This design was run with modified .lib files in place of the original ASAP7 PDK's. Gate delays, capacitances and power were changed (see the excerpt below), so these are not the results of the original ASAP7. The PDK's .lef, .gds and wire RC files are unchanged.

===== src/rtl/outagu.sv =====
`default_nettype none
// ============================================================================
// Module   : outagu
// Purpose  : Output address generation unit. Accepts quantised bit-plane
//            words and writes each one to data memory. Addresses come from a
//            plane counter nested inside a two-level loop:
//            base + a + p, MSB plane first.
// Revision : 1.0 - initial release
// ============================================================================
module outagu #(
  parameter int BPREC    = 6,
  parameter int BDBANKA  = 15,
  parameter int BDBANKW  = 64,
  parameter int BWLENGTH = 8
) (
  input  logic                clk,
  input  logic                clr_n,
  input  logic                start,
  input  logic [BPREC-1:0]    oprecision,
  input  logic [BDBANKA-1:0]  obaseaddr,
  input  logic [BDBANKA-1:0]  ojump0,
  input  logic [BDBANKA-1:0]  ojump1,
  input  logic [BDBANKA-1:0]  ojump2,
  input  logic [BWLENGTH-1:0] olength1,
  input  logic [BWLENGTH-1:0] olength2,
  input  logic                in_valid,
  input  logic [BDBANKW-1:0]  in_data,
  output logic                in_ready,
  output logic                out_we,
  output logic [BDBANKA-1:0]  out_addr,
  output logic [BDBANKW-1:0]  out_data,
  output logic                busy,
  output logic                done
);

  typedef enum logic [1:0] {
    S_IDLE = 2'd0,
    S_RUN  = 2'd1,
    S_DONE = 2'd2
  } state_t;

  state_t state;
  state_t state_nxt;

  // Job configuration captured at start.
  logic [BPREC-1:0]    prec;
  logic [BDBANKA-1:0]  base;
  logic [BDBANKA-1:0]  jump0;
  logic [BDBANKA-1:0]  jump1;
  logic [BDBANKA-1:0]  jump2;
  logic [BWLENGTH-1:0] len1;
  logic [BWLENGTH-1:0] len2;

  // Loop state.
  logic [BPREC-1:0]    p;
  logic [BWLENGTH-1:0] c1;
  logic [BWLENGTH-1:0] c2;
  logic [BDBANKA-1:0]  a;

  logic                launch;
  logic                accept;
  logic                vec_end;
  logic                inner_end;
  logic                outer_end;
  logic                final_word;
  logic [BPREC-1:0]    prec_last;
  logic [BDBANKA-1:0]  wr_addr;

  // A zero precision still means one plane per vector.
  logic [BPREC-1:0]    prec_in;
  assign prec_in = (oprecision == '0) ? BPREC'(1) : oprecision;

  // Loop-boundary decode and the address of the word being accepted.
  assign launch     = start && (state == S_IDLE);
  assign accept     = in_valid && (state == S_RUN);
  assign prec_last  = prec - BPREC'(1);
  assign vec_end    = (p == prec_last);
  assign inner_end  = (c1 == len1);
  assign outer_end  = (c2 == len2);
  assign final_word = accept && vec_end && inner_end && outer_end;
  assign wr_addr    = base + a + BDBANKA'(p);

  // Handshake and status derive from the state alone, never from in_valid.
  assign in_ready = (state == S_RUN);
  assign busy     = (state != S_IDLE);
  assign done     = (state == S_DONE);

  // State register.
  always_ff @(posedge clk or negedge clr_n) begin
    if (!clr_n) begin
      state <= S_IDLE;
    end else begin
      state <= state_nxt;
    end
  end

  // Next-state logic: DONE lasts exactly one cycle.
  always_comb begin
    state_nxt = state;
    case (state)
      S_IDLE:  if (start) state_nxt = S_RUN;
      S_RUN:   if (final_word) state_nxt = S_DONE;
      S_DONE:  state_nxt = S_IDLE;
      default: state_nxt = S_IDLE;
    endcase
  end

  // Configuration latch, loaded only when a job is launched from IDLE.
  always_ff @(posedge clk or negedge clr_n) begin
    if (!clr_n) begin
      prec  <= BPREC'(1);
      base  <= '0;
      jump0 <= '0;
      jump1 <= '0;
      jump2 <= '0;
      len1  <= '0;
      len2  <= '0;
    end else if (launch) begin
      prec  <= prec_in;
      base  <= obaseaddr;
      jump0 <= ojump0;
      jump1 <= ojump1;
      jump2 <= ojump2;
      len1  <= olength1;
      len2  <= olength2;
    end
  end

  // Plane / loop counters and loop address; they advance only on acceptance.
  always_ff @(posedge clk or negedge clr_n) begin
    if (!clr_n) begin
      p  <= '0;
      c1 <= '0;
      c2 <= '0;
      a  <= '0;
    end else if (launch) begin
      p  <= '0;
      c1 <= '0;
      c2 <= '0;
      a  <= '0;
    end else if (accept) begin
      if (!vec_end) begin
        p <= p + BPREC'(1);
      end else begin
        p <= '0;
        if (!inner_end) begin
          c1 <= c1 + BWLENGTH'(1);
          a  <= a + jump0;
        end else begin
          c1 <= '0;
          if (!outer_end) begin
            c2 <= c2 + BWLENGTH'(1);
            a  <= a + jump1;
          end else begin
            // Final word of the job: outer jump closes the address walk.
            a  <= a + jump2;
          end
        end
      end
    end
  end

  // Registered write port: one strobe per accepted word, data held otherwise.
  always_ff @(posedge clk or negedge clr_n) begin
    if (!clr_n) begin
      out_we   <= 1'b0;
      out_addr <= '0;
      out_data <= '0;
    end else begin
      out_we <= accept;
      if (accept) begin
        out_addr <= wr_addr;
        out_data <= in_data;
      end
    end
  end

endmodule
`default_nettype wire


===== config.mk =====
export PLATFORM = asap7
export DESIGN_NAME = outagu
export DESIGN_NICKNAME = d
export VERILOG_FILES = /design/src/rtl/outagu.sv
export SDC_FILE = /design/constraint.sdc
export NUM_CORES = 1
export LEC_CHECK = 0
export ABC_AREA = 1
export BUFFER_PORTS_ARGS = -buffer_cell BUFx4_ASAP7_75t_R
export CORE_ASPECT_RATIO = 2
export CORE_MARGIN = 2
export CORE_UTILIZATION = 50
export CORNER = TC
export CTS_BUF_LIST = BUFx16f_ASAP7_75t_R
export CTS_CLUSTER_SIZE = 20
export DETAILED_ROUTE_END_ITERATION = 7
export HOLD_SLACK_MARGIN = 6.0
export PLACE_DENSITY = 0.73
export SLEW_MARGIN = 20
export SYNTH_ARGS = -nofsm -noshare
export SYNTH_HDL_FRONTEND = slang
export SYNTH_SLANG_ARGS = --single-unit
export TC_NLDM_LIB_FILES = /design/modified/asap7sc7p5t_AO_RVT_TT_nldm_211120.lib /design/modified/asap7sc7p5t_INVBUF_RVT_TT_nldm_220122.lib /design/modified/asap7sc7p5t_OA_RVT_TT_nldm_211120.lib /design/modified/asap7sc7p5t_SIMPLE_RVT_TT_nldm_211120.lib /design/modified/asap7sc7p5t_SEQ_RVT_TT_nldm_220123.lib

===== constraint.sdc =====
# times in ps, capacitances in fF
create_clock -name clk -period 370 [get_ports clk]
set_input_delay 111 -clock clk [delete_from_list [all_inputs] [get_ports clk]]
set_output_delay 111 -clock clk [all_outputs]
set_load 2 [all_outputs]

===== asap7_excerpts/config.mk =====
# Some lines of asap7/config.mk
# A value set with ?= is a default, which the design's own settings replace.
export DONT_USE_CELLS          = *x1p*_ASAP7* *xp*_ASAP7*
export DONT_USE_CELLS          += SDF* ICG*
export IO_PLACER_H             ?= M4
export IO_PLACER_V             ?= M5
export PLACE_DENSITY ?= 0.60
export MIN_ROUTING_LAYER       ?= M2
export MIN_CLK_ROUTING_LAYER   ?= M4
export MAX_ROUTING_LAYER       ?= M7

===== asap7_excerpts/tech.lef =====
# Some lines of asap7/lef/asap7_tech_1x_201209.lef
LAYER M2
  TYPE ROUTING ;
  DIRECTION HORIZONTAL ;
  WIDTH 0.018 ;
  PITCH 0.045 0.036 ;
END M2
LAYER M3
  TYPE ROUTING ;
  DIRECTION VERTICAL ;
  PITCH 0.036 ;
  WIDTH 0.018 ;
END M3
LAYER M4
  TYPE ROUTING ;
  DIRECTION HORIZONTAL ;
  PITCH 0.048 ;
  WIDTH 0.024 ;
END M4
LAYER M5
  TYPE ROUTING ;
  DIRECTION VERTICAL ;
  PITCH 0.048 ;
  WIDTH 0.024 ;
END M5
LAYER M6
  TYPE ROUTING ;
  DIRECTION HORIZONTAL ;
  PITCH 0.064 ;
  WIDTH 0.032 ;
END M6
LAYER M7
  TYPE ROUTING ;
  DIRECTION VERTICAL ;
  PITCH 0.064 ;
  WIDTH 0.032 ;
  TYPE ROUTING ;
  DIRECTION VERTICAL ;
END M7
# Some lines of asap7/lef/asap7sc7p5t_28_R_1x_220121a.lef
SITE asap7sc7p5t
  CLASS CORE ;
  SIZE 0.054 BY 0.270 ;
END asap7sc7p5t

===== asap7_excerpts/setRC.tcl =====
# Some lines of asap7/setRC.tcl
# kohm/um and fF/um, for estimates until the routed wires are extracted.
set_layer_rc -layer M2 -resistance 4.62311E-02 -capacitance 1.84542E-01
set_layer_rc -layer M3 -resistance 3.63251E-02 -capacitance 1.53955E-01
set_layer_rc -layer M4 -resistance 2.03083E-02 -capacitance 1.89434E-01
set_layer_rc -layer M5 -resistance 1.93005E-02 -capacitance 1.71593E-01
set_layer_rc -layer M6 -resistance 1.18619E-02 -capacitance 1.76146E-01
set_layer_rc -layer M7 -resistance 1.25311E-02 -capacitance 1.47030E-01
set_wire_rc -signal -resistance 3.23151E-02 -capacitance 1.73323E-01
set_wire_rc -clock -resistance 5.13971E-02 -capacitance 1.44549E-01

===== asap7_excerpts/modified/cells.lib =====
/* modified .lib (not the original values) */
/* Excerpt of the modified library that the flow read. It holds, for a selection of cell families,
   the type with the most total area after synthesis (run 1). Some cells of the worst setup path
   after layout (run 1) are included. Some of that path's arcs have their delay table, with only the
   index points near the path's slews and loads. Of an arc's conditions, only those that set its
   delay on the path are kept. The other tables are samples, cut to their first index points. Units
   and nominal conditions, the same in each file, are given once. Other cells, attributes and tables
   are omitted. */
/* /design/modified/asap7sc7p5t_AO_RVT_TT_nldm_211120.lib (modified) */
library (asap7sc7p5t_AO_RVT_TT_nldm_211120) {
  delay_model : table_lookup;
  capacitive_load_unit (1,ff);
  leakage_power_unit : "1pW";
  time_unit : "1ps";
  voltage_unit : "1V";
  nom_voltage : 0.7;
  lu_table_template (delay_template_7x7_x1) {
    variable_1 : input_net_transition;
    variable_2 : total_output_net_capacitance;
  }
  power_lut_template (power_template_7x7_x1) {
    variable_1 : input_transition_time;
    variable_2 : total_output_net_capacitance;
  }
  cell (AO21x1_ASAP7_75t_R) {
    area : 0.08748;
    leakage_power () {
      value : 245.093;
    }
    pin (Y) {
      direction : output;
      function : "(A1 * A2) + (B)";
      internal_power () {
        related_pin : "B";
        when : "(!A1 * !A2)";
        rise_power (power_template_7x7_x1) {
          index_1 ("5, 10, 20");
          index_2 ("0.72, 1.44");
          values ( \
            "0.156662, 0.162945", \
            "0.150214, 0.156142", \
            "0.143896, 0.148893" \
          );
        }
      }
    }
    pin (A1) {
      direction : input;
      capacitance : 0.383657;
      rise_capacitance : 0.383657;
      fall_capacitance : 0.377761;
    }
    pin (A2) {
      direction : input;
      capacitance : 0.393314;
      rise_capacitance : 0.393314;
      fall_capacitance : 0.393031;
    }
    pin (B) {
      direction : input;
      capacitance : 0.393809;
      rise_capacitance : 0.389512;
      fall_capacitance : 0.393809;
    }
  }
  cell (AOI21x1_ASAP7_75t_R) {
    area : 0.11664;
    pin (Y) {
      direction : output;
      function : "(!A1 * !B) + (!A2 * !B)";
      timing () {
        related_pin : "A2";
        timing_sense : negative_unate;
        timing_type : combinational;
        cell_rise (delay_template_7x7_x1) {
          index_1 ("5, 10");
          index_2 ("0.36, 0.72");
          values ( \
            "8.63994, 10.0483", \
            "10.0009, 11.3922" \
          );
        }
      }
    }
    pin (A1) {
      direction : input;
      capacitance : 0.767639;
      rise_capacitance : 0.758193;
      fall_capacitance : 0.767639;
    }
    pin (A2) {
      direction : input;
      capacitance : 0.664669;
      rise_capacitance : 0.664669;
      fall_capacitance : 0.664101;
    }
    pin (B) {
      direction : input;
      capacitance : 0.782715;
      rise_capacitance : 0.782715;
      fall_capacitance : 0.781356;
    }
  }
}
/* /design/modified/asap7sc7p5t_INVBUF_RVT_TT_nldm_220122.lib (modified) */
library (asap7sc7p5t_INVBUF_RVT_TT_nldm_211120) {
  lu_table_template (delay_template_7x7_x1) {
    variable_1 : input_net_transition;
    variable_2 : total_output_net_capacitance;
  }
  cell (BUFx2_ASAP7_75t_R) {
    area : 0.0729;
    leakage_power () {
      value : 341.065;
    }
    pin (Y) {
      direction : output;
      function : "A";
      timing () {
        related_pin : "A";
        timing_sense : positive_unate;
        timing_type : combinational;
        cell_rise (delay_template_7x7_x1) {
          index_1 ("5, 10");
          index_2 ("1.44, 2.88");
          values ( \
            "11.4832, 13.7314", \
            "12.6886, 14.8896" \
          );
        }
      }
    }
    pin (A) {
      direction : input;
      capacitance : 0.411395;
      rise_capacitance : 0.411395;
      fall_capacitance : 0.411357;
    }
  }
  cell (INVx1_ASAP7_75t_R) {
    area : 0.04374;
    leakage_power () {
      value : 85.4352;
    }
    pin (Y) {
      direction : output;
      function : "!A";
      timing () {
        related_pin : "A";
        timing_sense : negative_unate;
        timing_type : combinational;
        cell_fall (delay_template_7x7_x1) {
          index_1 ("20, 40");
          index_2 ("0.72, 1.44");
          values ( \
            "7.27639, 9.6295", \
            "9.55368, 12.8323" \
          );
        }
      }
    }
    pin (A) {
      direction : input;
      capacitance : 0.471145;
      rise_capacitance : 0.471145;
      fall_capacitance : 0.470932;
    }
  }
}
/* /design/modified/asap7sc7p5t_OA_RVT_TT_nldm_211120.lib (modified) */
library (asap7sc7p5t_OA_RVT_TT_nldm_211120) {
  lu_table_template (delay_template_7x7_x1) {
    variable_1 : input_net_transition;
    variable_2 : total_output_net_capacitance;
  }
  cell (OA21x2_ASAP7_75t_R) {
    area : 0.10206;
    pin (Y) {
      direction : output;
      function : "(A1 * B) + (A2 * B)";
      timing () {
        related_pin : "A1";
        timing_sense : positive_unate;
        timing_type : combinational;
        cell_rise (delay_template_7x7_x1) {
          index_1 ("20, 40, 80");
          index_2 ("1.44, 2.88");
          values ( \
            "24.0431, 27.4092", \
            "29.2213, 32.6602", \
            "36.3554, 39.8868" \
          );
        }
      }
    }
    pin (A1) {
      direction : input;
      capacitance : 0.354998;
      rise_capacitance : 0.350173;
      fall_capacitance : 0.354998;
    }
    pin (A2) {
      direction : input;
      capacitance : 0.37433;
      rise_capacitance : 0.373711;
      fall_capacitance : 0.37433;
    }
    pin (B) {
      direction : input;
      capacitance : 0.366499;
      rise_capacitance : 0.366499;
      fall_capacitance : 0.361671;
    }
  }
  cell (OAI21x1_ASAP7_75t_R) {
    area : 0.11664;
    leakage_power () {
      value : 184.912;
    }
    pin (Y) {
      direction : output;
      function : "(!A1 * !A2) + (!B)";
    }
    pin (A1) {
      direction : input;
      capacitance : 0.711936;
      rise_capacitance : 0.711936;
      fall_capacitance : 0.702112;
    }
    pin (A2) {
      direction : input;
      capacitance : 0.609598;
      rise_capacitance : 0.609598;
      fall_capacitance : 0.60955;
    }
    pin (B) {
      direction : input;
      capacitance : 0.800442;
      rise_capacitance : 0.799072;
      fall_capacitance : 0.800442;
    }
  }
}
/* /design/modified/asap7sc7p5t_SIMPLE_RVT_TT_nldm_211120.lib (modified) */
library (asap7sc7p5t_SIMPLE_RVT_TT_nldm_211120) {
  lu_table_template (delay_template_7x7_x1) {
    variable_1 : input_net_transition;
    variable_2 : total_output_net_capacitance;
  }
  power_lut_template (power_template_7x7_x1) {
    variable_1 : input_transition_time;
    variable_2 : total_output_net_capacitance;
  }
  cell (AND2x2_ASAP7_75t_R) {
    area : 0.08748;
    leakage_power () {
      value : 314.551;
    }
    pin (Y) {
      direction : output;
      function : "(A * B)";
      timing () {
        related_pin : "A";
        timing_sense : positive_unate;
        timing_type : combinational;
        cell_rise (delay_template_7x7_x1) {
          index_1 ("5, 10, 20");
          index_2 ("1.44, 2.88, 5.76");
          values ( \
            "12.3616, 14.6411, 18.6014", \
            "13.1322, 15.4048, 19.3804", \
            "14.6008, 16.8694, 20.8349" \
          );
        }
      }
    }
    pin (A) {
      direction : input;
      capacitance : 0.328662;
      rise_capacitance : 0.328662;
      fall_capacitance : 0.31967;
    }
    pin (B) {
      direction : input;
      capacitance : 0.357899;
      rise_capacitance : 0.357697;
      fall_capacitance : 0.357899;
    }
  }
  cell (FAx1_ASAP7_75t_R) {
    area : 0.20412;
    leakage_power () {
      value : 265.236;
    }
    pin (CON) {
      direction : output;
      function : "(!A * !B) + (!A * !CI) + (!B * !CI)";
      timing () {
        related_pin : "CI";
        timing_sense : negative_unate;
        timing_type : combinational;
        when : "(!A * B)";
        cell_rise (delay_template_7x7_x1) {
          index_1 ("5, 10, 20, 40");
          index_2 ("0.72, 1.44, 2.88, 5.76");
          values ( \
            "11.8587, 15.5896, 22.8991, 37.378", \
            "12.8463, 16.5617, 23.8772, 38.492", \
            "14.7778, 18.549, 25.8545, 40.4435", \
            "18.8689, 22.7737, 30.0827, 44.5795" \
          );
        }
      }
    }
    pin (SN) {
      direction : output;
      function : "(A * B * !CI) + (A * !B * CI) + (!A * B * CI) + (!A * !B * !CI)";
    }
    pin (A) {
      direction : input;
      capacitance : 1.29714;
      rise_capacitance : 1.29454;
      fall_capacitance : 1.29714;
    }
    pin (B) {
      direction : input;
      capacitance : 1.41766;
      rise_capacitance : 1.41706;
      fall_capacitance : 1.41766;
    }
    pin (CI) {
      direction : input;
      capacitance : 1.06107;
      rise_capacitance : 1.05953;
      fall_capacitance : 1.06107;
    }
  }
  cell (NAND2x1_ASAP7_75t_R) {
    area : 0.08748;
    leakage_power () {
      value : 185.208;
    }
    pin (Y) {
      direction : output;
      function : "(!A) + (!B)";
      timing () {
        related_pin : "B";
        timing_sense : negative_unate;
        timing_type : combinational;
        cell_fall (delay_template_7x7_x1) {
          index_1 ("10, 20, 40");
          index_2 ("0.72, 1.44");
          values ( \
            "5.29342, 6.67842", \
            "6.64027, 8.52072", \
            "8.38741, 10.9845" \
          );
        }
      }
    }
    pin (A) {
      direction : input;
      capacitance : 0.901067;
      rise_capacitance : 0.901067;
      fall_capacitance : 0.868114;
    }
    pin (B) {
      direction : input;
      capacitance : 0.901201;
      rise_capacitance : 0.899847;
      fall_capacitance : 0.901201;
    }
  }
  cell (NOR2x1_ASAP7_75t_R) {
    area : 0.08748;
    leakage_power () {
      value : 114.888;
    }
    pin (Y) {
      direction : output;
      function : "(!A * !B)";
      timing () {
        related_pin : "A";
        timing_sense : negative_unate;
        timing_type : combinational;
        cell_rise (delay_template_7x7_x1) {
          index_1 ("5, 10");
          index_2 ("0.72, 1.44, 2.88");
          values ( \
            "7.69181, 10.017, 14.5977", \
            "8.93795, 11.2815, 15.886" \
          );
        }
      }
      internal_power () {
        related_pin : "B";
        rise_power (power_template_7x7_x1) {
          index_1 ("5, 10");
          index_2 ("0.72, 1.44");
          values ( \
            "0.209835, 0.213947", \
            "0.203182, 0.20951" \
          );
        }
      }
    }
    pin (A) {
      direction : input;
      capacitance : 0.650884;
      rise_capacitance : 0.626433;
      fall_capacitance : 0.650884;
    }
    pin (B) {
      direction : input;
      capacitance : 0.661167;
      rise_capacitance : 0.661167;
      fall_capacitance : 0.659562;
    }
  }
  cell (OR3x1_ASAP7_75t_R) {
    area : 0.08748;
    leakage_power () {
      value : 199.549;
    }
    pin (Y) {
      direction : output;
      function : "(A) + (B) + (C)";
      timing () {
        related_pin : "C";
        timing_sense : positive_unate;
        timing_type : combinational;
        cell_fall (delay_template_7x7_x1) {
          index_1 ("5, 10");
          index_2 ("0.72, 1.44");
          values ( \
            "22.3685, 25.2286", \
            "23.2592, 26.1366" \
          );
        }
      }
    }
    pin (A) {
      direction : input;
      capacitance : 0.419971;
      rise_capacitance : 0.419971;
      fall_capacitance : 0.418483;
    }
    pin (B) {
      direction : input;
      capacitance : 0.392674;
      rise_capacitance : 0.384638;
      fall_capacitance : 0.392674;
    }
    pin (C) {
      direction : input;
      capacitance : 0.392877;
      rise_capacitance : 0.384091;
      fall_capacitance : 0.392877;
    }
  }
  cell (TIEHIx1_ASAP7_75t_R) {
    area : 0.04374;
    leakage_power () {
      value : 1.85889;
    }
    pin (H) {
      direction : output;
      function : "1";
    }
  }
  cell (XOR2x2_ASAP7_75t_R) {
    area : 0.16038;
    leakage_power () {
      value : 428.338;
    }
    pin (Y) {
      direction : output;
      function : "(A * !B) + (!A * B)";
      timing () {
        related_pin : "A";
        timing_sense : negative_unate;
        timing_type : combinational;
        when : "B";
        cell_fall (delay_template_7x7_x1) {
          index_1 ("10, 20, 40");
          index_2 ("1.44, 2.88, 5.76");
          values ( \
            "15.248, 16.9008, 19.7314", \
            "16.7734, 18.4194, 21.2598", \
            "18.9452, 20.5871, 23.4468" \
          );
        }
      }
    }
    pin (A) {
      direction : input;
      capacitance : 0.663003;
      rise_capacitance : 0.604186;
      fall_capacitance : 0.663003;
    }
    pin (B) {
      direction : input;
      capacitance : 0.699862;
      rise_capacitance : 0.699862;
      fall_capacitance : 0.694323;
    }
  }
}
/* /design/modified/asap7sc7p5t_SEQ_RVT_TT_nldm_220123.lib (modified) */
library (asap7sc7p5t_SEQ_RVT_TT_nldm_220123) {
  lu_table_template (delay_template_7x7) {
    variable_1 : input_net_transition;
    variable_2 : total_output_net_capacitance;
  }
  power_lut_template (passive_power_template_7x1) {
    variable_1 : input_transition_time;
  }
  cell (DFFASRHQNx1_ASAP7_75t_R) {
    area : 0.37908;
    leakage_power () {
      value : 663.676;
    }
    pin (QN) {
      direction : output;
      function : "IQN";
      timing () {
        related_pin : "CLK";
        timing_sense : non_unate;
        timing_type : rising_edge;
        cell_fall (delay_template_7x7) {
          index_1 ("5, 10");
          index_2 ("2.88, 5.76");
          values ( \
            "43.0183, 51.613", \
            "44.1251, 52.7197" \
          );
        }
      }
    }
    pin (CLK) {
      direction : input;
      capacitance : 0.351803;
      rise_capacitance : 0.351803;
      fall_capacitance : 0.350433;
      internal_power () {
        when : "(!D * !RESETN * !SETN * !QN)";
        rise_power (passive_power_template_7x1) {
          index_1 ("5, 10");
          values ( \
            "0.37916, 0.375033" \
          );
        }
      }
    }
    pin (D) {
      direction : input;
      capacitance : 0.426876;
      rise_capacitance : 0.426876;
      fall_capacitance : 0.424654;
    }
    pin (RESETN) {
      direction : input;
      capacitance : 0.56224;
      rise_capacitance : 0.56224;
      fall_capacitance : 0.560366;
    }
    pin (SETN) {
      direction : input;
      capacitance : 0.820382;
      rise_capacitance : 0.818702;
      fall_capacitance : 0.820382;
    }
    ff (IQN,IQNN) {
      clear : "!SETN";
      clocked_on : "CLK";
      next_state : "!D";
      preset : "!RESETN";
    }
  }
}

Results with the modified .lib:
* The excerpt's cells in the synthesized netlist (run 1)
Instances and area:
- DFFASRHQNx1 | count 201, total area 76.195 um^2
- NOR2x1 | count 195, total area 17.059 um^2
- AO21x1 | count 181, total area 15.834 um^2
- BUFx2 | count 212, total area 15.455 um^2
- NAND2x1 | count 131, total area 11.460 um^2
- XOR2x2 | count 59, total area 9.462 um^2
- INVx1 | count 186, total area 8.136 um^2
- OAI21x1 | count 37, total area 4.316 um^2
- AND2x2 | count 31, total area 2.712 um^2
- AOI21x1 | count 20, total area 2.333 um^2
- FAx1 | count 11, total area 2.245 um^2
- OR3x1 | count 11, total area 0.962 um^2
- OA21x2 | count 7, total area 0.714 um^2
- TIEHIx1 | count 1, total area 0.044 um^2
- other types (23) | count 136, total area 19.333 um^2
- total | count 1419, total area 186.260 um^2

* Cell delays on the worst setup path of the routed design (run 1)
Loads are pin plus wire capacitance. Wire resistance can move a delay away from a plain table lookup.
Start of the path: path kind flip-flop to flip-flop, clock arrival at the launching flip-flop 41.9 ps
Arc by arc:
- DFFASRHQNx1 | pins CLK->QN, edge in and out rise->fall, input wire delay 0.0 ps, input transition 9.5 ps, fanout 5, load 4.47 fF, arc delay 48.5 ps
- FAx1 | pins CI->SN, edge in and out fall->rise, input wire delay 0.6 ps, input transition 32.8 ps, fanout 2, load 1.85 fF, arc delay 40.2 ps
- NAND2x1 | pins A->Y, edge in and out rise->fall, input wire delay 0.1 ps, input transition 41.6 ps, fanout 1, load 1.24 fF, arc delay 10.1 ps
- FAx1 | pins CI->CON, edge in and out fall->rise, input wire delay 0.1 ps, input transition 10.0 ps, fanout 3, load 2.14 fF, arc delay 20.1 ps
- OA21x2 | pins A1->Y, edge in and out rise->rise, input wire delay 0.2 ps, input transition 35.7 ps, fanout 1, load 0.79 fF, arc delay 26.6 ps
- OAI21x1 | pins A1->Y, edge in and out rise->fall, input wire delay 0.1 ps, input transition 9.2 ps, fanout 2, load 1.82 fF, arc delay 11.0 ps
- FAx1 | pins CI->CON, edge in and out fall->rise, input wire delay 0.2 ps, input transition 15.6 ps, fanout 1, load 0.52 fF, arc delay 12.9 ps
- INVx1 | pins A->Y, edge in and out rise->fall, input wire delay 0.0 ps, input transition 20.9 ps, fanout 2, load 1.24 fF, arc delay 9.1 ps
- OR3x1 | pins C->Y, edge in and out fall->fall, input wire delay 0.1 ps, input transition 9.8 ps, fanout 1, load 1.00 fF, arc delay 24.3 ps
- NAND2x1 | pins B->Y, edge in and out fall->rise, input wire delay 0.1 ps, input transition 11.1 ps, fanout 2, load 1.36 fF, arc delay 8.5 ps
- AO21x1 | pins A1->Y, edge in and out rise->rise, input wire delay 0.1 ps, input transition 12.2 ps, fanout 2, load 1.33 fF, arc delay 20.7 ps
- AO21x1 | pins A1->Y, edge in and out rise->rise, input wire delay 0.1 ps, input transition 15.8 ps, fanout 2, load 1.61 fF, arc delay 22.6 ps
- NAND2x1 | pins B->Y, edge in and out rise->fall, input wire delay 0.2 ps, input transition 18.3 ps, fanout 1, load 0.72 fF, arc delay 6.4 ps
- AOI21x1 | pins A2->Y, edge in and out fall->rise, input wire delay 0.1 ps, input transition 7.0 ps, fanout 1, load 0.65 fF, arc delay 10.3 ps
- XOR2x2 | pins A->Y, edge in and out rise->fall, input wire delay 0.0 ps, input transition 12.6 ps, fanout 1, load 0.64 fF, arc delay 14.7 ps
- OAI21x1 | pins A2->Y, edge in and out fall->rise, input wire delay 0.0 ps, input transition 5.0 ps, fanout 1, load 0.50 fF, arc delay 8.8 ps
At the end point: arrival 338.6 ps, required time 398.3 ps, setup slack 59.7 ps

Results with the modified .lib:
==> results of run 1 <==
cells in the mapped netlist, drive strengths merged (18+ instances only):
library cell | n | area (um^2)
NAND2 | 135 | 12.04
INV | 187 | 8.209
BUF | 218 | 16.48
AO21 | 181 | 15.83
XNOR2 | 18 | 3.003
NAND3 | 48 | 7.829
AND2 | 32 | 2.858
XOR2 | 61 | 9.812
AOI21 | 20 | 2.333
OAI21 | 37 | 4.316
NOR2 | 201 | 17.93
DFFASRHQN | 201 | 76.20
AND3 | 21 | 1.837
worst max-delay path, cell delays in order, from the launching register on:
cell and delay (ps):
DFFASRHQNx1_ASAP7_75t_R 48, FAx1_ASAP7_75t_R 40, NAND2x1_ASAP7_75t_R 10, FAx1_ASAP7_75t_R 20, OA21x2_ASAP7_75t_R 27, OAI21x1_ASAP7_75t_R 11
FAx1_ASAP7_75t_R 13, INVx1_ASAP7_75t_R 9, OR3x1_ASAP7_75t_R 24, NAND2x1_ASAP7_75t_R 9, AO21x1_ASAP7_75t_R 21, AO21x1_ASAP7_75t_R 23
NAND2x1_ASAP7_75t_R 6, AOI21x1_ASAP7_75t_R 10, XOR2x2_ASAP7_75t_R 15, OAI21x1_ASAP7_75t_R 9
cell families after synthesis:
logic type	share of synthesized area
flip-flops	0.4091
buffers and inverters	0.1325
XOR/XNOR	0.06881
adder cells (fa/ha/maj)	0.01346
AO/OA/AOI/OAI	0.1364
AND/OR/NAND/NOR	0.2395
other	0.0002348
power breakdown:
part	leakage [nW]	internal, W	switching [W]
sequential	77.3	0.00117	0.000140
combinational	209	0.00102	0.000642
clock	19.8	0.000372	0.000187
final cells by class:
cell class / instances / area share
Timing Repair Buffer: 246 / 0.1170
Tie cell: 201 / 0.04093
Multi-Input combinational cell: 812 / 0.3972
Clock inverter: 4 / 0.002375
Sequential cell: 201 / 0.3547
Tap cell: 200 / 0.02715
Clock buffer: 15 / 0.02240
Inverter: 187 / 0.03821
state kept, by name (all words and copies together) (netlist names):
signal    cells
state         2
p             6
len1          8
jump2        15
len2          8
out_addr     15
a            15
out_we        1
c1            8
c2            8
out_data     64
jump0        15
base         15
jump1        15
prec          6
through the flow:
stage               hold WS [ps]  total power, W  cell area (um^2)
global placement           42.72        0.002972             209.5
global route               45.37        0.003652             214.8
floorplan                  41.10        0.002911             195.0
CTS                        43.55        0.003554             214.8
detailed placement         43.46        0.002991             209.5
finish                     43.19        0.003531             214.8
how the worst max path moves through the flow:
| stage | from | endpoint | slack (ps) | depth (start not counted) |
|---|---|---|---|---|
| after floorplan | p[1] | out_addr[14] | 80 | 15 |
| after detailed placement | p[1] | out_addr[14] | 56 | 15 |
| after global routing | p[1] | out_addr[14] | 43 | 15 |
| after CTS | p[1] | out_addr[14] | 56 | 15 |
| after global placement | p[1] | out_addr[14] | 60 | 15 |
| final | p[1] | out_addr[14] | 60 | 15 |
routing by layer:
metal | up-vias | GRT usage | wire, um
M7 | - | 0 | 0
M6 | 0 | 0 | 0
M5 | 0 | 0.01892 | 103
M4 | 62 | 0.02631 | 434
M3 | 563 | 0.1618 | 1742
M2 | 6139 | 0.1755 | 1306
M1 | 4471 | - | -
==> results.json, run 1 <==
{
  "final_max_slew_viol_count": 0,
  "globalplace.congestion": 0.5781,
  "htree_num_levels": 1,
  "worst_r2r_startpoint": "p[1]",
  "ctsHoldBuffers": 0,
  "syn-cell-area_um2": 186.3,
  "tritoncts": "built",
  "yosys_register_bits": 201,
  "endpoints_failing_hold": 0,
  "drive_gt1_frac": 0.2359,
  "slew-limit-headroom": 0.5510,
  "synth_cell_type_count": 37,
  "drt.antenna.violating_nets": 0,
  "worst_setup_skew_after_layout_ps": 3.406,
  "holdCritStartpoint": "out_addr[11]",
  "rsz0062_at_grt": "false",
  "fin_util": 0.5870,
  "cts.sinks": 201,
  "portion_of_the_post_synthesis_area_used_by_sequential_elements": 0.4091,
  "min-delay-path-class": "register to register",
  "number_of_nets_at_the_end_of_the_flow": 1824,
  "min_delay_path_depth": 3,
  "worst_ep_required_time_ps": 398,
  "finish.cell_count_without_fillers": 1866,
  "setup_viol": 0,
  "cp-end-kind": "register",
  "fillerInstances": 1946,
  "run_status": "finished clean",
  "post-place-ws_ps": 55.97,
  "grt_pass1_wl_mm": 5.644,
  "reg2reg_depth": 15,
  "port_buf_inserts": 232,
  "antenna-diode-count": 0,
  "post_cts.resized_instances": 0,
  "rrSetupSlack_ps": 60,
  "start_util": 0.5090,
  "cts_setup_buffers": 0,
  "routed_wire_length_per_instance_um": 1.922,
  "cts-root-buf": "BUFx16f_ASAP7_75t_R",
  "routed_wl_mm": 3.586,
  "clk_pin_slew_ps": 10,
  "syn_avg_cell_area_um2": 0.1313,
  "dp_hpwl_mm": 2.896,
  "remaining_drc_errors": 0,
  "critPathArrivalTime_ps": 339,
  "fin_crit_ps": 310.3,
  "detailedRoute.firstPassIterationCount": 4,
  "synthesis.instances": 1419,
  "area_growth_syn_to_layout_pct": 15.33,
  "number_of_global_route_vias_before_repair": 10724,
  "fp.dieH_um": 31.29,
  "worst_setup_path_start_kind": "register",
  "timing.fmax_mhz": 3223,
  "placed_cells": 1847,
  "die_area_um2": 552.2,
  "via_density": 6.021,
  "crit-reg2reg-capture": "out_addr[14]",
  "cts-root-to-sink-buffers": 3,
  "power_per_cell_area_mw_per_mm2": 16440,
  "detailroute.via_count": 11235,
  "max-vdd-ir-drop_mv": 4.496,
  "timing.hold.worst_endpoint": "out_addr[11]",
  "criticalPathCategory": "register to register",
  "globalRouteTotalUtil": 0.07836,
  "critPathMaxFanout": 5,
  "synth-warning-count": 1,
  "std_cell_rows": 100,
  "leakage_nw": 306.4,
  "ff_latch_area_um2": 76.20,
  "first_iter_violations": 277,
  "boundaryPins": 233,
  "insertion_delay_ps": 42,
  "multi_input_comb_area_um2": 85.34,
  "timing.final.ws_setup_ps": 59.70,
  "max_cap_violations": 0,
  "layout.cells.most_common": "BUFx4_ASAP7_75t_R",
  "min_period_over_period": 0.8386,
  "die-width_um": 17.65,
  "worstMarginPinSlew_ps": 143.7,
  "coreArea_um2": 366.0,
  "asyncSetResetFlopFracSynth": 1.000,
  "grt_start_max_net_pins": 90,
  "layout_common_cells": "232 x BUFx4_ASAP7_75t_R, 201 x DFFASRHQNx1_ASAP7_75t_R, 201 x TIEHIx1_ASAP7_75t_R, 195 x NOR2x1_ASAP7_75t_R, 187 x INVx1_ASAP7_75t_R",
  "synth_top_flop_cell": "DFFASRHQNx1_ASAP7_75t_R",
  "cts_buffers": 14,
  "fin_tns_setup_ps": 0,
  "grt_remaining_overflow": 0
}
No activity file was read; power rests on OpenSTA's default activity.
==> run 2, diff against run 1 <==
clock period = 310 ps   (was 370 ps; I/O delays follow)
Results with the modified .lib:
==> run 2 against run 1 <==
  * Clock skew increased by 0.61 ps
  * Maximum frequency grew 4.8%
  * Register-to-register slack worse by 46 ps
  * Die area is the same
  * Critical path depth grew 1
  * Highest routed layer unchanged
  * Combinational power increased by 22%
  * Via count decreased by 0.62%
  * Cell count is 0.38% higher
==> results.json, run 2 (same netlist as run 1, synthesis figures left out) <==
{
  "critPathSlowestCell": "DFFASRHQNx1_ASAP7_75t_R",
  "leakage_nw": 311.1,
  "critPathArrivalTime_ps": 323,
  "htree_num_levels": 1,
  "die-width_um": 17.65,
  "power_per_cell_area_mw_per_mm2": 19700,
  "largest_register": "out_data",
  "holdCritStartpoint": "out_addr[13]",
  "grt_pass1_wl_mm": 5.587,
  "worst_ep_required_time_ps": 337,
  "timing.hold.worst_endpoint": "out_addr[13]",
  "grt_remaining_overflow": 0,
  "design_area_um2": 215.5,
  "critPathMaxFanout": 3,
  "cpPeakStageDelay_ps": 42,
  "slew-limit-headroom": 0.2222,
  "tritoncts": "built",
  "clk_pin_slew_ps": 9,
  "via_density": 5.961,
  "area_growth_syn_to_layout_pct": 15.69,
  "remaining_drc_errors": 0,
  "first_iter_violations": 227,
  "antenna-diode-count": 0,
  "port_buf_inserts": 232,
  "boundaryPins": 233,
  "worstPathBufferInverterCount": 2,
  "timing.final.ws_setup_ps": 13.88,
  "timing.critical_path.max_delay_family": "compound AO/OA/AOI/OAI gates",
  "routed_wl_mm": 3.560,
  "rrSetupSlack_ps": 14,
  "reg2reg_depth": 16,
  "fin_crit_ps": 296.1,
  "drt.antenna.violating_nets": 0,
  "drive_gt1_frac": 0.2397,
  "cp-end-kind": "register",
  "layout_common_cells": "232 x BUFx4_ASAP7_75t_R, 201 x DFFASRHQNx1_ASAP7_75t_R, 201 x TIEHIx1_ASAP7_75t_R, 195 x NOR2x1_ASAP7_75t_R, 186 x INVx1_ASAP7_75t_R",
  "final_max_slew_viol_count": 0,
  "globalplace.congestion": 0.5848,
  "final.hold.worst_slack_ps": 43.32,
  "largest_register_ffs": 64,
  "cts_buffers": 14,
  "coreArea_um2": 366.0,
  "cts-root-buf": "BUFx16f_ASAP7_75t_R",
  "total_power_w": 0.004245,
  "min-delay-path-class": "register to register",
  "min_period_over_period": 0.9552,
  "grt_start_max_net_pins": 149,
  "worst_setup_path_start_kind": "register",
  "dpl_cell_area_um2": 210.1,
  "fp.dieH_um": 31.29,
  "dp_hpwl_mm": 2.906,
  "detailroute.via_count": 11165,
  "post-place-ws_ps": 3.466,
  "cts-root-to-sink-buffers": 3,
  "std_cell_rows": 100,
  "min_delay_path_depth": 3,
  "worst_r2r_startpoint": "base[1]",
  "run_status": "finished clean",
  "number_of_global_route_vias_before_repair": 10697,
  "start_util": 0.5090,
  "die_area_um2": 552.2,
  "insertion_delay_ps": 43,
  "detailedRoute.firstPassIterationCount": 4,
  "globalRouteTotalUtil": 0.07747,
  "worst_setup_skew_after_layout_ps": 4.015,
  "max_cap_violations": 0,
  "max-vdd-ir-drop_mv": 5.537,
  "worstMarginPinSlew_ps": 248.9,
  "endpoints_failing_hold": 0,
  "layout.cells.most_common": "BUFx4_ASAP7_75t_R",
  "timing.critical_path.cells": "FAx1 > BUFx3 > NAND2x1 > FAx1 > AO21x1 > OAI21x1 > FAx1 > INVx1 > OR3x1 > NAND2x1 > AO21x1 > AO21x1 > NAND2x1 > AOI21x1 > XOR2x2 > OAI21x1",
  "setup_viol": 0,
  "cts.sinks": 201,
  "routed_wire_length_per_instance_um": 1.901,
  "crit-reg2reg-capture": "out_addr[14]",
  "criticalPathCategory": "register to register",
  "number_of_nets_at_the_end_of_the_flow": 1833,
  "timing.fmax_mhz": 3377
}
[run 2: cell count changes in the layout (fill, tap and decap cells not counted), sizes merged]
cell | previous run | this run
BUF | 261 | 270
CKINVDC | 1 | 0
INV | 190 | 189
[run 2: cell type report]
cell class / count / area [um^2]
Sequential cell: 201 / 76.20
Multi-Input combinational cell: 812 / 85.34
Inverter: 187 / 8.209
Fill cell: 1963 / 150.5
Tap cell: 200 / 5.832
Clock buffer: 15 / 4.811
Timing Repair Buffer: 255 / 26.04
Clock inverter: 2 / 0.2770
Tie cell: 201 / 8.792
[run 2: power by group]
group          total, W  leakage (nW)  internal (W)  switching [W]
clock network  0.000664          19.8      0.000443       0.000221
registers       0.00156          77.3       0.00139       0.000164
logic           0.00203           214       0.00125       0.000773
[run 2: per-stage QoR]
stage / TNS [ps] / cells / utilization
6_report: 0 / 1873 / 0.5888
5_1_grt: -0.008271 / 1873 / 0.5888
4_1_cts: 0 / 1870 / 0.5881
3_5_place_dp: 0 / 1853 / 0.5742
3_3_place_gp: 0 / 1853 / 0.5742
2_1_floorplan: 0 / 1619 / -
[run 2: tightest hold or removal path: stages, from the launching register on]
cell	delay, ps
DFFASRHQNx1_ASAP7_75t_R	32
INVx1_ASAP7_75t_R	7
NAND2x1_ASAP7_75t_R	7
OAI21x1_ASAP7_75t_R	6
[run 2: routing by layer]
metal | global-route usage | vias up | part of all wire | wire length (um)
M5 | 0.01468 | 0 | 0.022 | 80
M3 | 0.1623 | 577 | 0.49 | 1755
M4 | 0.02991 | 52 | 0.13 | 458
M7 | 0 | - | 0 | 0
M6 | 0 | 0 | 0 | 0
M1 | - | 4489 | - | -
M2 | 0.1708 | 6047 | 0.36 | 1266
[run 2: what timing repair did]
item | in CTS | in global routing
hold buffers | 0 | 0
endpoints found under the setup margin | 0 | 1
setup buffers | 0 | 3
resized for setup | 0 | 0
[run 2: how the worst max path moves through the flow]
stage	start	end	slack, ps	cells after the start
floorplan	p[1]	out_addr[14]	20	15
global placement	base[1]	out_addr[14]	9	15
detailed placement	base[1]	out_addr[14]	3	15
CTS	base[1]	out_addr[14]	2	15
global route	base[1]	out_addr[14]	-0.008	16
finish	base[1]	out_addr[14]	14	16
==> run 3, diff against run 2 <==
ABC_AREA = unset   (was 1)
CORE_ASPECT_RATIO = 1.25   (was 2)
Results with the modified .lib:
==> run 3 against run 2 <==
  * The run now ends with negative setup slack unresolved
  * Sequential share of layout area fell by 0.56 points
  * Combinational power rose by 12%
  * Worst setup slack got worse by 90 ps
  * Largest power group unchanged
  * Cell count fell by 1.1%
  * Sequential power fell by 5%
  * Clock power barely moved
  * Clock skew fell by 0.18 ps
==> results.json, run 3 <==
{
  "cp.depth": 18,
  "criticalPathCategory": "register to register",
  "timing.critical_path.max_delay_family": "compound AO/OA/AOI/OAI gates",
  "grt_pass1_wl_mm": 5.821,
  "cts-root-buf": "BUFx16f_ASAP7_75t_R",
  "syn_avg_cell_area_um2": 0.1348,
  "netlist.top_cell.by_area": "DFFASRHQNx1_ASAP7_75t_R",
  "number_of_nets_at_the_end_of_the_flow": 1854,
  "remaining_drc_errors": 0,
  "max-vdd-ir-drop_mv": 6.600,
  "worstMarginPinSlew_ps": 168.8,
  "detailedRoute.firstPassIterationCount": 4,
  "drive_gt1_frac": 0.4084,
  "critPathArrivalTime_ps": 422,
  "first_iter_violations": 232,
  "layout_common_cells": "232 x BUFx4_ASAP7_75t_R, 201 x DFFASRHQNx1_ASAP7_75t_R, 201 x TIEHIx1_ASAP7_75t_R, 196 x AO21x1_ASAP7_75t_R, 134 x INVx1_ASAP7_75t_R",
  "placed_cells": 1819,
  "worst_ep_required_time_ps": 345,
  "switching_share": 0.2346,
  "portion_of_the_post_synthesis_area_used_by_sequential_elements": 0.4196,
  "final_max_slew_viol_count": 0,
  "cts-root-to-sink-buffers": 3,
  "min_period_over_period": 1.247,
  "power.sequential.fraction": 0.335,
  "clk_pin_slew_ps": 9,
  "timing.critical_path.cells": "FAx1 > NAND2x1 > FAx1 > MAJx2 > OA21x2 > AOI21x1 > FAx1 > BUFx3 > OAI21x1 > AO21x1 > OA211x2 > OR3x1 > OA22x2 > OA21x2 > OA21x2 > OAI22x1 > XNOR2x2 > AO21x1",
  "boundaryPins": 233,
  "holdCritStartpoint": "a[14]",
  "dp_hpwl_mm": 2.977,
  "setup_viol": 9,
  "p_clk_frac": 0.151,
  "insertion_delay_ps": 43,
  "synth_top_flop_cell": "DFFASRHQNx1_ASAP7_75t_R",
  "netlist_top_cells_count": "238 x BUFx2_ASAP7_75t_R, 201 x DFFASRHQNx1_ASAP7_75t_R, 196 x AO21x1_ASAP7_75t_R",
  "fin_crit_ps": 386.5,
  "asyncSetResetFlopFracSynth": 1.000,
  "timing.fmax_mhz": 2587,
  "start_util": 0.5085,
  "critPathMaxFanout": 3,
  "reg2reg_depth": 18,
  "p_sw_w": 0.001037,
  "power_per_cell_area_mw_per_mm2": 20200,
  "crit-reg2reg-capture": "out_addr[14]",
  "synth.top_cells.by_area": "DFFASRHQNx1_ASAP7_75t_R 42%, BUFx2_ASAP7_75t_R 9.6%, AO21x1_ASAP7_75t_R 9.4%, AND2x2_ASAP7_75t_R 5.0%, XNOR2x2_ASAP7_75t_R 4.9%",
  "globalplace.congestion": 0.5739,
  "fillerInstances": 1906,
  "syn-cell-area_um2": 181.6,
  "cp-end-kind": "register",
  "critical_path.startpoint": "p[1]",
  "detailroute.via_count": 12010,
  "endpoints_failing_hold": 0,
  "routed_wl_mm": 3.764,
  "worst_r2r_startpoint": "p[1]",
  "yosys.area.top_type_share": 0.4196,
  "violations_in_the_final_reports": "negative setup slack",
  "worst_setup_path_start_kind": "register",
  "power_report.internal_total_w": 0.003384,
  "leakage_nw": 360.1,
  "max_cap_violations": 0,
  "rsz0062_at_grt": "true",
  "yosys_register_bits": 201,
  "drt.antenna.violating_nets": 0,
  "die_area_um2": 532.5,
  "die-width_um": 21.04,
  "coreArea_um2": 357.1,
  "grt_remaining_overflow": 0,
  "largest_register": "out_data",
  "detailroute.wirelength.m3_mm": 1.776,
  "fin_util": 0.6131,
  "worstPathBufferInverterCount": 1,
  "detail_route.wirelength.m2_mm": 1.443,
  "timing.final.ws_setup_ps": -76.55,
  "cts.sinks": 201,
  "wl_m4_um": 398,
  "via_density": 6.481,
  "antenna-diode-count": 0,
  "synthesis.instances": 1347,
  "combPwrFrac": 0.514,
  "rrSetupSlack_ps": -77,
  "layout.cells.most_common": "BUFx4_ASAP7_75t_R",
  "finish.cell_count_without_fillers": 1853,
  "run_status": "finished, violations left",
  "fp.dieH_um": 25.31,
  "globalRouteTotalUtil": 0.08306,
  "worst_setup_skew_after_layout_ps": 3.836,
  "critical_path.endpoint": "out_addr[14]",
  "area_growth_syn_to_layout_pct": 20.58,
  "tritoncts": "built",
  "synth-warning-count": 1,
  "critPathSlowestCell": "DFFASRHQNx1_ASAP7_75t_R",
  "min-delay-path-class": "register to register",
  "synth_cell_type_count": 40,
  "synth.most_common_cell": "BUFx2_ASAP7_75t_R",
  "std_cell_rows": 78,
  "routed_wire_length_per_instance_um": 2.031,
  "largest_register_ffs": 64,
  "port_buf_inserts": 232,
  "cts_buffers": 14,
  "slew-limit-headroom": 0.4725,
  "htree_num_levels": 1,
  "cpPeakStageDelay_ps": 40,
  "grt_start_max_net_pins": 96,
  "number_of_global_route_vias_before_repair": 11200
}
==> run 3: layer usage <==
| layer | vias to the layer above | GRT usage |
|---|---|---|
| M1 | 4618 | - |
| M2 | 6601 | 0.1942 |
| M3 | 670 | 0.1655 |
| M4 | 117 | 0.02423 |
| M5 | 4 | 0.02272 |
| M6 | 0 | 0 |
| M7 | - | 0 |
==> run 3: power by group through the flow <==
stage          registers, W  clock network (W)  logic [W]
2_1_floorplan       0.00148                  0    0.00190
3_3_place_gp        0.00149                  0    0.00221
3_5_place_dp        0.00149                  0    0.00224
4_1_cts             0.00148           0.000676    0.00226
5_1_grt             0.00149           0.000695    0.00237
6_report            0.00148           0.000666    0.00227
==> run 3: cells by family after synthesis <==
logic type,synth area share
compound gates,0.1796
buf+inv,0.1312
flops,0.4196
simple gates,0.1632
xor+xnor,0.08503
fa+ha+maj,0.02104
other cells,0.0002409
==> run 3: worst min-delay path by stage <==
| stage | end | slack (ps) | depth (start not counted) |
|---|---|---|---|
| 6_report | a[14] | 39 | 1 |
| 5_1_grt | a[14] | 41 | 1 |
| 4_1_cts | a[14] | 39 | 1 |
| 3_5_place_dp | a[14] | 39 | 1 |
| 3_3_place_gp | a[14] | 38 | 1 |
| 2_1_floorplan | a[14] | 37 | 1 |
==> run 3: stage by stage <==
stage	cell area, um^2	setup TNS, ps	hold WS (ps)	total power [W]	setup WS [ps]
floorplan	190.5	-241.3	36.82	0.003378	-101.1
global placement	212.2	-171.6	38.38	0.003702	-73.18
detailed placement	212.2	-201.5	38.74	0.003730	-79.70
CTS	218.4	-201.6	38.69	0.004421	-77.77
global route	218.9	-308.9	40.60	0.004557	-90.17
finish	218.9	-205.5	38.71	0.004422	-76.55
==> run 3: cell type report <==
| type | count | area (um^2) | area share |
|---|---|---|---|
| multi-input cells | 766 | 81.55 | 0.3724 |
| flip-flops and latches | 201 | 76.20 | 0.3480 |
| well taps | 156 | 4.549 | 0.02078 |
| clock buffers | 15 | 4.811 | 0.02198 |
| repair buffers | 373 | 36.48 | 0.1666 |
| inverters | 136 | 5.992 | 0.02737 |
| tie cells | 201 | 8.792 | 0.04015 |
| clock inverters | 5 | 0.5832 | 0.002664 |
==> run 3: timing repair <==
action | CTS | global route
resized for setup | 2 | 1
endpoints found under the setup margin | 8 | 14
hold endpoints to repair | 0 | 0
setup buffers | 8 | 6
pin swaps | 24 | 9
hold buffers | 0 | 0
